[config.mk]
export PLATFORM = asap7
export DESIGN_NAME = gobang_board_datapath
export DESIGN_NICKNAME = d
export VERILOG_FILES = /design/src/rtl/gobang_pkg.sv /design/src/rtl/gobang_board_datapath_key_edge.sv /design/src/rtl/gobang_board_datapath.sv
export SDC_FILE = /design/constraint.sdc
export NUM_CORES = 1
export LEC_CHECK = 0
export BUFFER_PORTS_ARGS = -buffer_cell BUFx3_ASAP7_75t_R
export CAP_MARGIN = 20
export CORE_MARGIN = 1.2
export CORE_UTILIZATION = 30
export CORNER = BC
export CTS_BUF_LIST = BUFx4_ASAP7_75t_R BUFx8_ASAP7_75t_R
export CTS_CLUSTER_SIZE = 14
export DETAILED_ROUTE_END_ITERATION = 16
export HOLD_SLACK_MARGIN = 2.0
export PLACE_DENSITY = 0.53
export SLEW_MARGIN = 10
export SYNTH_ARGS = -nofsm -noshare
export SYNTH_HDL_FRONTEND = slang
export SYNTH_SLANG_ARGS = --single-unit
[constraint.sdc]
# times in ps, capacitances in fF
create_clock -name clock -period 808 [get_ports clock]
set_input_delay 40.4 -clock clock [delete_from_list [all_inputs] [get_ports clock]]
set_output_delay 40.4 -clock clock [all_outputs]
set_load 10 [all_outputs]
[src/rtl/gobang_pkg.sv]
// gobang_pkg: board geometry and cell encoding shared by the GoBang datapath.
// Rev 1.0
`default_nettype none

package gobang_pkg;
   localparam int BOARD_N    = 15;
   localparam int COORD_W    = 4;
   localparam int CENTER     = BOARD_N / 2;
   localparam int MAX_STONES = BOARD_N * BOARD_N;

   typedef logic [1:0] cell_t;

   localparam cell_t EMPTY = 2'd0;
   localparam cell_t BLACK = 2'd1;
   localparam cell_t WHITE = 2'd2;
endpackage

`default_nettype wire

[src/rtl/gobang_board_datapath_key_edge.sv]
// key_edge: falling-edge detector for an active-low, already synchronised key.
// Rev 1.0
`default_nettype none

module key_edge (
   input  logic clock,
   input  logic resetn,
   input  logic key,
   output logic press
);
   logic r_prev;

   always_ff @(posedge clock or negedge resetn) begin
      if (!resetn) r_prev <= 1'b1;
      else         r_prev <= key;
   end

   assign press = r_prev & ~key;
endmodule

`default_nettype wire

[src/rtl/gobang_board_datapath.sv]
// gobang_board_datapath: cursor pointer, board storage, legality flag and side to move.
// Rev 1.0
`default_nettype none

module gobang_board_datapath #(
   parameter int BOARD_N = 15,
   parameter int COORD_W = 4
) (
   input  logic               clock,
   input  logic               resetn,
   input  logic               change_able_read,
   input  logic               change_turn,
   input  logic               control_set,
   input  logic               put,
   input  logic               key_up,
   input  logic               key_down,
   input  logic               key_left,
   input  logic               key_right,
   output logic [COORD_W-1:0] ptr_x,
   output logic [COORD_W-1:0] ptr_y,
   output logic               player,
   output logic               last_legal,
   output logic [7:0]         stone_count,
   output logic               board_full,
   input  logic [COORD_W-1:0] rd_x,
   input  logic [COORD_W-1:0] rd_y,
   output logic [1:0]         rd_data
);
   import gobang_pkg::*;

   localparam int                 CELLS      = BOARD_N * BOARD_N;
   localparam logic [COORD_W-1:0] PTR_CENTER = COORD_W'(BOARD_N / 2);
   localparam logic [COORD_W-1:0] PTR_LAST   = COORD_W'(BOARD_N - 1);
   localparam logic [COORD_W-1:0] PTR_ONE    = COORD_W'(1);
   localparam logic [7:0]         ROW_LEN    = 8'(BOARD_N);
   localparam logic [7:0]         COUNT_MAX  = 8'(CELLS);

   logic               w_press_up, w_press_down, w_press_left, w_press_right;
   logic [COORD_W-1:0] r_x, r_y, w_x_next, w_y_next;
   logic               r_player, r_legal, r_full;
   logic [7:0]         r_count;
   cell_t              r_cells [CELLS];
   logic [7:0]         w_wr_idx, w_rd_idx;
   logic               w_put_req, w_put_ok;

   key_edge u_edge_up    (.clock(clock), .resetn(resetn), .key(key_up),    .press(w_press_up));
   key_edge u_edge_down  (.clock(clock), .resetn(resetn), .key(key_down),  .press(w_press_down));
   key_edge u_edge_left  (.clock(clock), .resetn(resetn), .key(key_left),  .press(w_press_left));
   key_edge u_edge_right (.clock(clock), .resetn(resetn), .key(key_right), .press(w_press_right));

   // Opposite presses on one axis cancel; recentring beats any move.
   always_comb begin
      w_x_next = r_x;
      w_y_next = r_y;
      if (control_set) begin
         w_x_next = PTR_CENTER;
         w_y_next = PTR_CENTER;
      end else if (change_able_read) begin
         if (w_press_left && !w_press_right)
            w_x_next = (r_x == '0) ? PTR_LAST : r_x - PTR_ONE;
         else if (w_press_right && !w_press_left)
            w_x_next = (r_x == PTR_LAST) ? '0 : r_x + PTR_ONE;
         if (w_press_up && !w_press_down)
            w_y_next = (r_y == '0) ? PTR_LAST : r_y - PTR_ONE;
         else if (w_press_down && !w_press_up)
            w_y_next = (r_y == PTR_LAST) ? '0 : r_y + PTR_ONE;
      end
   end

   assign w_wr_idx  = 8'(r_y) * ROW_LEN + 8'(r_x);
   assign w_put_req = change_able_read & ~put;
   assign w_put_ok  = w_put_req & (r_cells[w_wr_idx] == EMPTY);

   always_ff @(posedge clock or negedge resetn) begin
      if (!resetn) begin
         r_x <= PTR_CENTER;
         r_y <= PTR_CENTER;
      end else begin
         r_x <= w_x_next;
         r_y <= w_y_next;
      end
   end

   always_ff @(posedge clock or negedge resetn) begin
      if (!resetn) begin
         for (int i = 0; i < CELLS; i++) r_cells[i] <= EMPTY;
      end else if (w_put_ok) begin
         r_cells[w_wr_idx] <= r_player ? WHITE : BLACK;
      end
   end

   // A put result written this cycle takes precedence over a turn-change clear.
   always_ff @(posedge clock or negedge resetn) begin
      if (!resetn) begin
         r_player <= 1'b0;
         r_legal  <= 1'b0;
         r_count  <= 8'd0;
         r_full   <= 1'b0;
      end else begin
         if (change_turn && r_legal) begin
            r_player <= ~r_player;
            r_legal  <= 1'b0;
         end
         if (w_put_req) r_legal <= w_put_ok;
         if (w_put_ok && r_count != COUNT_MAX) r_count <= r_count + 8'd1;
         r_full <= (r_count == COUNT_MAX);
      end
   end

   assign w_rd_idx = 8'(rd_y) * ROW_LEN + 8'(rd_x);
   assign rd_data  = (int'(rd_x) >= BOARD_N || int'(rd_y) >= BOARD_N) ? EMPTY : r_cells[w_rd_idx];

   assign ptr_x       = r_x;
   assign ptr_y       = r_y;
   assign player      = r_player;
   assign last_legal  = r_legal;
   assign stone_count = r_count;
   assign board_full  = r_full;
endmodule

`default_nettype wire

==> results of run 1 <==
[worst max-delay path, delay by kind of cell, from the launching register on]
kind,cells,cell delay [ps]
flip-flops,1,92
adder cells (fa/ha/maj),1,67
XOR/XNOR,1,45
AO/OA/AOI/OAI,4,143
AND/OR/NAND/NOR,5,179
buffers and inverters,2,83
[registers in the layout, indices dropped and copies added (netlist names)]
signal	flops
player	1
stone_count	8
u_edge_left.r_prev	1
u_edge_right.r_prev	1
u_edge_up.r_prev	1
r_cells	450
last_legal	1
ptr_x	4
ptr_y	4
u_edge_down.r_prev	1
board_full	1
[report_power, final]
| part | total, mW | switching, mW | internal [mW] | leakage [nW] |
|---|---|---|---|---|
| Sequential | 1.01 | 0.116 | 0.897 | 58.1 |
| Clock | 0.852 | 0.358 | 0.494 | 13.9 |
| Combinational | 2.06 | 1.34 | 0.711 | 246 |
[final timing paths]
path	slack [ps]	startpoint	endpoint
min	15	resetn	ptr_y[1]$_DFFE_PN1P_
min reg2reg	38	r_cells[113]$_DFFE_PN0P_	r_cells[113]$_DFFE_PN0P_
max reg2reg	84	ptr_y[0]$_DFFE_PN1P_	r_cells[128]$_DFFE_PN0P_
min in group clock	16	key_up	u_edge_up.r_prev$_DFF_PN1_
max in group asynchronous	590	resetn	r_cells[159]$_DFFE_PN0P_
max	84	ptr_y[0]$_DFFE_PN1P_	r_cells[128]$_DFFE_PN0P_
[cells by family (layout without fill, tap and decap cells)]
family | after synthesis | after routing
AND/OR/NAND/NOR | 1476 | 1476
AO/OA/AOI/OAI | 1316 | 1316
buffers and inverters | 612 | 483
flip-flops | 473 | 473
XOR/XNOR | 42 | 42
adder cells (fa/ha/maj) | 9 | 9
other | 1 | 473
[per-layer routing]
layer  vias up  global-route usage [%]
M7           -                 0.05543
M6           5                 0.05845
M5           5                   1.593
M4         248                   3.050
M3        3134                   21.05
M2       24620                   25.42
M1       14090                       -
[cell usage in the layout (no fill, tap or decap), types with 42 or more instances in the layout]
cell type,count
INVx1_ASAP7_75t_R,206
TIEHIx1_ASAP7_75t_R,473
NOR2x1_ASAP7_75t_R,63
AND3x1_ASAP7_75t_R,111
OR2x2_ASAP7_75t_R,59
BUFx3_ASAP7_75t_R,97
AND4x1_ASAP7_75t_R,152
AOI21x1_ASAP7_75t_R,275
AO21x1_ASAP7_75t_R,390
OA211x2_ASAP7_75t_R,204
OAI21x1_ASAP7_75t_R,109
DFFASRHQNx1_ASAP7_75t_R,473
OR3x1_ASAP7_75t_R,216
BUFx8_ASAP7_75t_R,81
OA21x2_ASAP7_75t_R,243
NAND2x1_ASAP7_75t_R,415
OR4x1_ASAP7_75t_R,151
AND2x2_ASAP7_75t_R,250
AND5x1_ASAP7_75t_R,42
[layout make-up]
| cell class | count | area [sq um] |
|---|---|---|
| fillers | 7938 | 1131 |
| multi-input cells | 2843 | 285.3 |
| flip-flops and latches | 473 | 179.3 |
| tie cells | 473 | 20.69 |
| repair buffers | 162 | 16.05 |
| clock buffers | 94 | 15.50 |
| well taps | 378 | 11.02 |
| inverters | 213 | 9.433 |
| clock inverters | 14 | 0.9040 |
==> results.toml, run 1 <==
[die]
design.die.area_sq_um = 1882
floorplan.io_pins = 39
rows = 151
coreArea_sq_um = 1669
effective_utilization_at_floorplan_pct = 30.20
fp.dieW_microns = 43.39
die_extent_in_y_microns = 43.39

[flow_run]
max_cap_violations = 0

[critical_path]
worst_path_largest_cell_delay_ps = 92
type_of_element_capturing_the_critical_path = "register"
crit_chain = "XNOR2x1 > FAx1 > BUFx6f > OA211x2 > OR4x1 > AND4x1 > OR3x1 > AO21x1 > AO32x1 > OR3x4 > BUFx3 > OR4x1 > OA21x2"
setup.worst_path.class = "reg2reg"
worstRegToRegCells = 13
required_ps = 877
setup.worst_path.start_class = "register"
timing.critical_path.slowest_stage_cell = "DFFASRHQNx1_ASAP7_75t_R"
critical_path.most_common_cell = "OR4x1_ASAP7_75t_R"
crit_path_max_fanout = 98
arrival_ps = 793

[yosys]
synth_common_cells = "DFFASRHQNx1_ASAP7_75t_R (473), NAND2x1_ASAP7_75t_R (415), AO21x1_ASAP7_75t_R (390)"
synth_flop_cell = "DFFASRHQNx1_ASAP7_75t_R"
yosys.area_share.xor_xnor_pct = 1.339
synth-seq-cells = 473
netlist.area_leader.share_pct = 35.58
synth_compound_gate_area_share_pct = 28.02
syn_inst = 3929
synthesized_area_fraction_occupied_by_adder_cells_pct = 0.3211
yosys.area_share.simple_pct = 26.90
synth_comb_area_leader = "compound AO/OA/AOI/OAI gates"
portion_of_the_post_synthesis_area_used_by_sequential_elements_pct = 35.58
yosysWarnings = 1
synthDominantAreaCellType = "DFFASRHQNx1_ASAP7_75t_R"
post_synth_main_area_contributors = "DFFASRHQNx1_ASAP7_75t_R (36%), NAND2x1_ASAP7_75t_R (7.2%), AO21x1_ASAP7_75t_R (6.8%), AOI21x1_ASAP7_75t_R (6.4%), BUFx2_ASAP7_75t_R (5.4%)"
synth_most_common_cell = "DFFASRHQNx1_ASAP7_75t_R"
syn_area_sq_um = 504.0
ys_async_sr_fraction_pct = 100.0
yosys.cell_types.count = 39
mean_syn_cell_area_sq_um = 0.1283

[timing]
finalHoldViolCount = 0
final_critical_path_setup_slack_ps = 83.72
timing.max_slew.rel_slack_pct = 12.75
timing_worst_slew_pin_value_ps = 279.2
fin_worst_skew_ps = 6.271
setup-tns-final_ps = 0
finalWorstPathRequiredPeriod_ps = 724.3
setup_repair_after_global_routing_missed_its_margin = "no"
share_of_the_clock_period_used_by_the_worst_path_pct = 89.64
hold-worst-slack_ps = 15.42
final_max_slew_viol_count = 0
achievable-frequency_mhz = 1381
final_report_setup_violation_count = 0

[grt]
grt_pass1_wl_microns = 24010
overall_fraction_of_global_route_tracks_in_use_pct = 10.50
remaining_overflow_grt = 0
pin_count_of_the_biggest_net_entering_global_routing = 99
first_global_vias = 35040

[clock_network]
cts_buffers = 61
clock_sinks = 473
cts.repair.resized = 0
cts_tree = "built"
clk-insertion-delay-late_ps = 76
postCtsSetupBuffers = 0
htree_levels = 2
clkSlewWorstSetupHoldPaths_ps = 12
root_buffer = "BUFx8_ASAP7_75t_R"
ctsHoldBuffers = 32
ctsLongestPathBuffers = 3

[final_layout]
antenna_cells = 0
count_of_non_filler_cells_in_the_finished_layout = 4650
post_route_cells_drive_above_1_share_pct = 25.42
layout.core_utilization_pct = 32.25
final_net_count = 4251
syn2layout_area_growth_pct = 6.795
postLayoutCellArea_sq_um = 538.2

[power_and_ir_drop]
powerDensity_nw_per_um2 = 7284
fin_total_pwr_mw = 3.921
power.static_leakage_nw = 318.0
irDropWorstVdd_mv = 3.376

[placement]
dp_hpwl_microns = 10240
numPlacedInstances = 4507
placedInstanceArea_sq_um = 518.8
gp_congestion = 0.5855
preCtsSetupSlack_ps = 132.3
port-buffer-count = 38

[routing]
drt-initial-drc-count = 1105
detail_route.drc_violations = 0
route.layer.m2.wl_microns = 6564
routed.top_layer = "M7"
detailroute.via_count = 42100
wl_m3_microns = 8231
post_drt_via_cell_ratio = 9.055
drtAntennaViolNets = 0
first_pass_iters = 4
postRouteWirelength_microns = 17170
wl_m4_microns = 1987
post_drt_wl_per_cell_microns = 3.693

[outcome]
status = "complete, no violations"

[min_path]
min_path_type = "in2async"
Note: power is estimated with default switching activity, not from simulation.
==> run 2, diff against run 1 <==
--- a/config.mk
+++ b/config.mk
@@ -11,5 +11,4 @@
 export CORE_UTILIZATION = 30
 export CORNER = BC
-export CTS_BUF_LIST = BUFx4_ASAP7_75t_R BUFx8_ASAP7_75t_R
 export CTS_CLUSTER_SIZE = 14
 export DETAILED_ROUTE_END_ITERATION = 16
--- a/constraint.sdc
+++ b/constraint.sdc
@@ -3,3 +3,3 @@
 set_input_delay 40.4 -clock clock [delete_from_list [all_inputs] [get_ports clock]]
 set_output_delay 40.4 -clock clock [all_outputs]
-set_load 10 [all_outputs]
+set_load 0.5 [all_outputs]
==> results.toml, run 2 (same netlist as run 1, synthesis figures left out) <==
[routing]
wl_m4_microns = 1943
post_drt_via_cell_ratio = 9.187
route.layer.m2.wl_microns = 6625
drt-initial-drc-count = 1371
postRouteWirelength_microns = 17030
drtAntennaViolNets = 0
first_pass_iters = 4
routed.top_layer = "M6"
detailroute.via_count = 42110
wl_m3_microns = 8158
detail_route.drc_violations = 0
post_drt_wl_per_cell_microns = 3.715

[placement]
dp_hpwl_microns = 10220
preCtsSetupSlack_ps = 107.5
numPlacedInstances = 4505
placedInstanceArea_sq_um = 518.8
port-buffer-count = 38
gp_congestion = 0.5883

[final_layout]
largest_register_ffs = 450
max_flop_register = "r_cells"
post_route_cells_drive_above_1_share_pct = 24.25
multi_input_comb_area_sq_um = 285.3
syn2layout_area_growth_pct = 6.130
postLayoutCellArea_sq_um = 534.9
num-fill-cells = 7945
antenna_cells = 0
register_area_sq_um = 179.3
layout.core_utilization_pct = 32.05
count_of_non_filler_cells_in_the_finished_layout = 4584
final_net_count = 4229
mostFrequentLayoutCells = "DFFASRHQNx1_ASAP7_75t_R (473), TIEHIx1_ASAP7_75t_R (473), NAND2x1_ASAP7_75t_R (415)"

[timing]
final_max_slew_viol_count = 0
timing.max_slew.rel_slack_pct = 18.11
setup_repair_after_global_routing_missed_its_margin = "no"
final_critical_path_setup_slack_ps = 64.79
timing_worst_slew_pin_value_ps = 262.0
finalHoldViolCount = 0
share_of_the_clock_period_used_by_the_worst_path_pct = 91.98
hold-worst-slack_ps = 2.914
final_report_setup_violation_count = 0
setup-tns-final_ps = 0
achievable-frequency_mhz = 1346
finalWorstPathRequiredPeriod_ps = 743.2
fin_worst_skew_ps = 9.099

[die]
design.die.area_sq_um = 1882
coreArea_sq_um = 1669
die_extent_in_y_microns = 43.39
fp.dieW_microns = 43.39
rows = 151
effective_utilization_at_floorplan_pct = 30.20
floorplan.io_pins = 39

[power_and_ir_drop]
fin_total_pwr_mw = 3.818
irDropWorstVdd_mv = 2.805
sequentialPowerShare_pct = 26.8
share_comb_of_total_power_pct = 52.5
power.static_leakage_nw = 317.4
clock_power_share_pct = 20.7
power.share.switching_pct = 46.23
p_int_mw = 2.053
powerDensity_nw_per_um2 = 7138
power.net_switching_mw = 1.765

[grt]
first_global_vias = 35060
pin_count_of_the_biggest_net_entering_global_routing = 130
overall_fraction_of_global_route_tracks_in_use_pct = 10.38
remaining_overflow_grt = 0
grt_pass1_wl_microns = 23750

[clock_network]
cts.repair.resized = 0
cts_tree = "built"
root_buffer = "BUFx8_ASAP7_75t_R"
ctsHoldBuffers = 34
ctsLongestPathBuffers = 3
clk-insertion-delay-late_ps = 79
htree_levels = 2
cts_buffers = 39
clkSlewWorstSetupHoldPaths_ps = 11
postCtsSetupBuffers = 0
clock_sinks = 473

[critical_path]
setup.worst_path.start_class = "register"
setup.reg_to_reg.worst_slack_ps = 65
r2r-end = "r_cells[248]$_DFFE_PN0P_"
required_ps = 868
reg2reg_from = "ptr_y[0]$_DFFE_PN1P_"
arrival_ps = 803
worstRegToRegCells = 16
type_of_element_capturing_the_critical_path = "register"
crit_path_max_fanout = 50
setup.worst_path.class = "reg2reg"

[flow_run]
max_cap_violations = 0

[min_path]
min_path_type = "in2async"

[outcome]
status = "complete, no violations"
-- run 2: worst max path at each step --
stage,from,end,slack [ps],depth (start not counted)
after floorplan,ptr_y[0]$_DFFE_PN1P_,r_cells[268]$_DFFE_PN0P_,326,22
after global placement,ptr_y[0]$_DFFE_PN1P_,r_cells[114]$_DFFE_PN0P_,116,17
after detailed placement,ptr_y[0]$_DFFE_PN1P_,r_cells[115]$_DFFE_PN0P_,108,17
after CTS,ptr_y[0]$_DFFE_PN1P_,r_cells[115]$_DFFE_PN0P_,98,17
after global routing,ptr_y[0]$_DFFE_PN1P_,r_cells[248]$_DFFE_PN0P_,61,16
final,ptr_y[0]$_DFFE_PN1P_,r_cells[248]$_DFFE_PN0P_,65,16
-- run 2: power groups by stage --
stage	registers [mW]	logic, mW	clock network (mW)
2_1_floorplan	1.00	1.62	0
3_3_place_gp	1.04	1.95	0
3_5_place_dp	1.04	1.95	0
4_1_cts	1.02	1.96	0.795
5_1_grt	1.03	2.05	0.824
6_report	1.02	2.01	0.791
-- run 2: layout make-up --
| cell class | instances | area share [%] |
|---|---|---|
| sequential | 473 | 33.52 |
| multi-input combinational | 2843 | 53.34 |
| clock buffer | 42 | 2.366 |
| inverter | 213 | 1.764 |
| tie | 473 | 3.868 |
| timing repair buffer | 162 | 3.075 |
| tap | 378 | 2.061 |
-- run 2: metal layers --
layer | vias to the layer above | track usage [%]
M3 | 3162 | 20.76
M6 | 0 | 0
M2 | 24700 | 25.62
M1 | 14010 | -
M4 | 241 | 2.825
M5 | 4 | 1.318
M7 | - | 0
-- run 2: critical path, stage by stage (launching register included) --
cell                     delay, ps
DFFASRHQNx1_ASAP7_75t_R         91
XNOR2x1_ASAP7_75t_R             44
FAx1_ASAP7_75t_R                65
INVx2_ASAP7_75t_R               49
BUFx6f_ASAP7_75t_R              42
BUFx6f_ASAP7_75t_R              25
OA211x2_ASAP7_75t_R             32
OR4x1_ASAP7_75t_R               27
AND4x1_ASAP7_75t_R              15
OA211x2_ASAP7_75t_R             24
OR4x1_ASAP7_75t_R               25
AO32x1_ASAP7_75t_R              24
BUFx3_ASAP7_75t_R               26
NOR3x2_ASAP7_75t_R              50
BUFx6f_ASAP7_75t_R              32
AND4x1_ASAP7_75t_R              37
OA21x2_ASAP7_75t_R              18
==> run 3, diff against run 2 <==
clock period = 730 ps   (was 808 ps; I/O delays follow)
==> results.toml, run 3 (same netlist as run 1, synthesis figures left out) <==
[routing]
post_drt_wl_per_cell_microns = 3.764
first_pass_iters = 5
drt-initial-drc-count = 1169
detailroute.via_count = 41960
wl_m4_microns = 2111
wl_m3_microns = 8413
detail_route.drc_violations = 0
route.layer.m2.wl_microns = 6455
post_drt_via_cell_ratio = 9.116
postRouteWirelength_microns = 17330
drtAntennaViolNets = 0

[final_layout]
syn2layout_area_growth_pct = 6.327
num-fill-cells = 7888
final_net_count = 4249
count_of_non_filler_cells_in_the_finished_layout = 4603
post_route_cells_drive_above_1_share_pct = 24.59
largest_register_ffs = 450
postLayoutCellArea_sq_um = 535.9
max_flop_register = "r_cells"
antenna_cells = 0
mostFrequentLayoutCells = "DFFASRHQNx1_ASAP7_75t_R (473), TIEHIx1_ASAP7_75t_R (473), NAND2x1_ASAP7_75t_R (415)"

[clock_network]
htree_levels = 2
cts_tree = "built"
cts_buffers = 39
clkSlewWorstSetupHoldPaths_ps = 10
root_buffer = "BUFx8_ASAP7_75t_R"
clock_sinks = 473
clk-insertion-delay-late_ps = 78
ctsLongestPathBuffers = 3

[power_and_ir_drop]
power.net_switching_mw = 1.957
power.static_leakage_nw = 317.7
clock_power_share_pct = 20.3
power.share.switching_pct = 46.54
sequentialPowerShare_pct = 26.7
irDropWorstVdd_mv = 4.662
p_int_mw = 2.248
share_comb_of_total_power_pct = 53.0
powerDensity_nw_per_um2 = 7847

[die]
coreArea_sq_um = 1669
floorplan.io_pins = 39
die_extent_in_y_microns = 43.39
fp.dieW_microns = 43.39
rows = 151
design.die.area_sq_um = 1882
effective_utilization_at_floorplan_pct = 30.20

[grt]
first_global_vias = 34690
overall_fraction_of_global_route_tracks_in_use_pct = 10.54
grt_pass1_wl_microns = 24000
pin_count_of_the_biggest_net_entering_global_routing = 107
remaining_overflow_grt = 0

[critical_path]
cpLargestDelayFamily = "simple AND/OR/NAND/NOR gates"
worstPathBufferInverterCount = 2
critical_path_depth = 13
critical_path.most_common_cell = "OR3x1_ASAP7_75t_R"
crit_chain = "XNOR2x1 > FAx1 > BUFx3 > OA211x2 > OR4x1 > AND4x1 > OR3x1 > AO21x1 > AO32x1 > OR3x4 > BUFx6f > OR3x1 > AOI21x1"
worstRegToRegCells = 13
crit_path_max_fanout = 59
required_ps = 789
type_of_element_capturing_the_critical_path = "register"
worst_path_largest_cell_delay_ps = 88
setup.worst_path.start_class = "register"
arrival_ps = 725
timing.critical_path.slowest_stage_cell = "FAx1_ASAP7_75t_R"
setup.worst_path.class = "reg2reg"

[min_path]
hold_path_cell_cnt = 5
min_path_type = "in2reg"

[timing]
final_report_setup_violation_count = 0
setup-tns-final_ps = 0
final_max_slew_viol_count = 0
finalWorstPathRequiredPeriod_ps = 665.9
achievable-frequency_mhz = 1502
share_of_the_clock_period_used_by_the_worst_path_pct = 91.22
timing.max_slew.rel_slack_pct = 3.633
fin_worst_skew_ps = 8.147
setup_repair_after_global_routing_missed_its_margin = "no"
timing_worst_slew_pin_value_ps = 308.4
finalHoldViolCount = 0

[placement]
gp_congestion = 0.5941
dp_hpwl_microns = 10610
port-buffer-count = 38
numPlacedInstances = 4523
placedInstanceArea_sq_um = 520.3

[outcome]
status = "complete, no violations"

[flow_run]
max_cap_violations = 0
[run 3: cell count changes in the layout (fill, tap and decap cells not counted), sizes merged]
cell	previous run	this run
BUF	204	222
INV	213	214
[run 3: metal layers]
layer	track usage, %	vias up	part of all wire, %
M2	25.28	24410	37
M7	0.05543	-	0.058
M5	1.447	4	1.9
M3	21.31	3244	49
M1	-	14050	-
M4	3.232	252	12
M6	0	2	0.012
[run 3: repair_timing]
action	4_1_cts	5_1_grt
hold buffers	37	0
hold endpoints to repair	127	0
setup buffers	0	0
[run 3: path summary, 6_finish.rpt]
path	slack (ps)	endpoint	from
min	13	player$_DFFE_PN0P_	change_turn
min reg2reg	37	r_cells[113]$_DFFE_PN0P_	r_cells[113]$_DFFE_PN0P_
max	64	r_cells[372]$_DFFE_PN0P_	ptr_y[0]$_DFFE_PN1P_
max in group asynchronous	612	r_cells[291]$_DFFE_PN0P_	resetn
max reg2reg	64	r_cells[372]$_DFFE_PN0P_	ptr_y[0]$_DFFE_PN1P_
min in group asynchronous	18	ptr_x[1]$_DFFE_PN1P_	resetn
[run 3: power by group through the flow]
stage                     sequential, mW  combinational, mW  clock (mW)
after floorplan                     1.11               1.80           0
after global placement              1.14               2.17           0
after detailed placement            1.14               2.17           0
after CTS                           1.12               2.18       0.855
after global routing                1.13               2.28       0.887
final                               1.12               2.23       0.852
[run 3: per-stage QoR]
stage | power (mW) | setup WS [ps] | util, % | hold WS, ps
floorplan | 2.906 | 247.7 | - | 10.71
global placement | 3.306 | 102.9 | 31.16 | 36.78
detailed placement | 3.312 | 96.98 | 31.18 | 37.33
CTS | 4.160 | 87.12 | 32.07 | 2.756
global route | 4.293 | 56.44 | 32.11 | 7.372
finish | 4.205 | 64.07 | 32.11 | 13.23
[run 3: layout make-up]
class	instances	area (sq um)	area share, %
Clock buffer	40	12.01	2.242
Timing Repair Buffer	182	17.93	3.347
Sequential cell	473	179.3	33.46
Clock inverter	1	0.1458	0.02721
Tie cell	473	20.69	3.861
Inverter	213	9.433	1.760
Tap cell	378	11.02	2.057
Multi-Input combinational cell	2843	285.3	53.25
[run 3: tightest hold or removal path: cells and delay by family]
family / cells / cell delay (ps)
simple gates: 1 / 14
buf+inv: 3 / 33
xor+xnor: 1 / 17
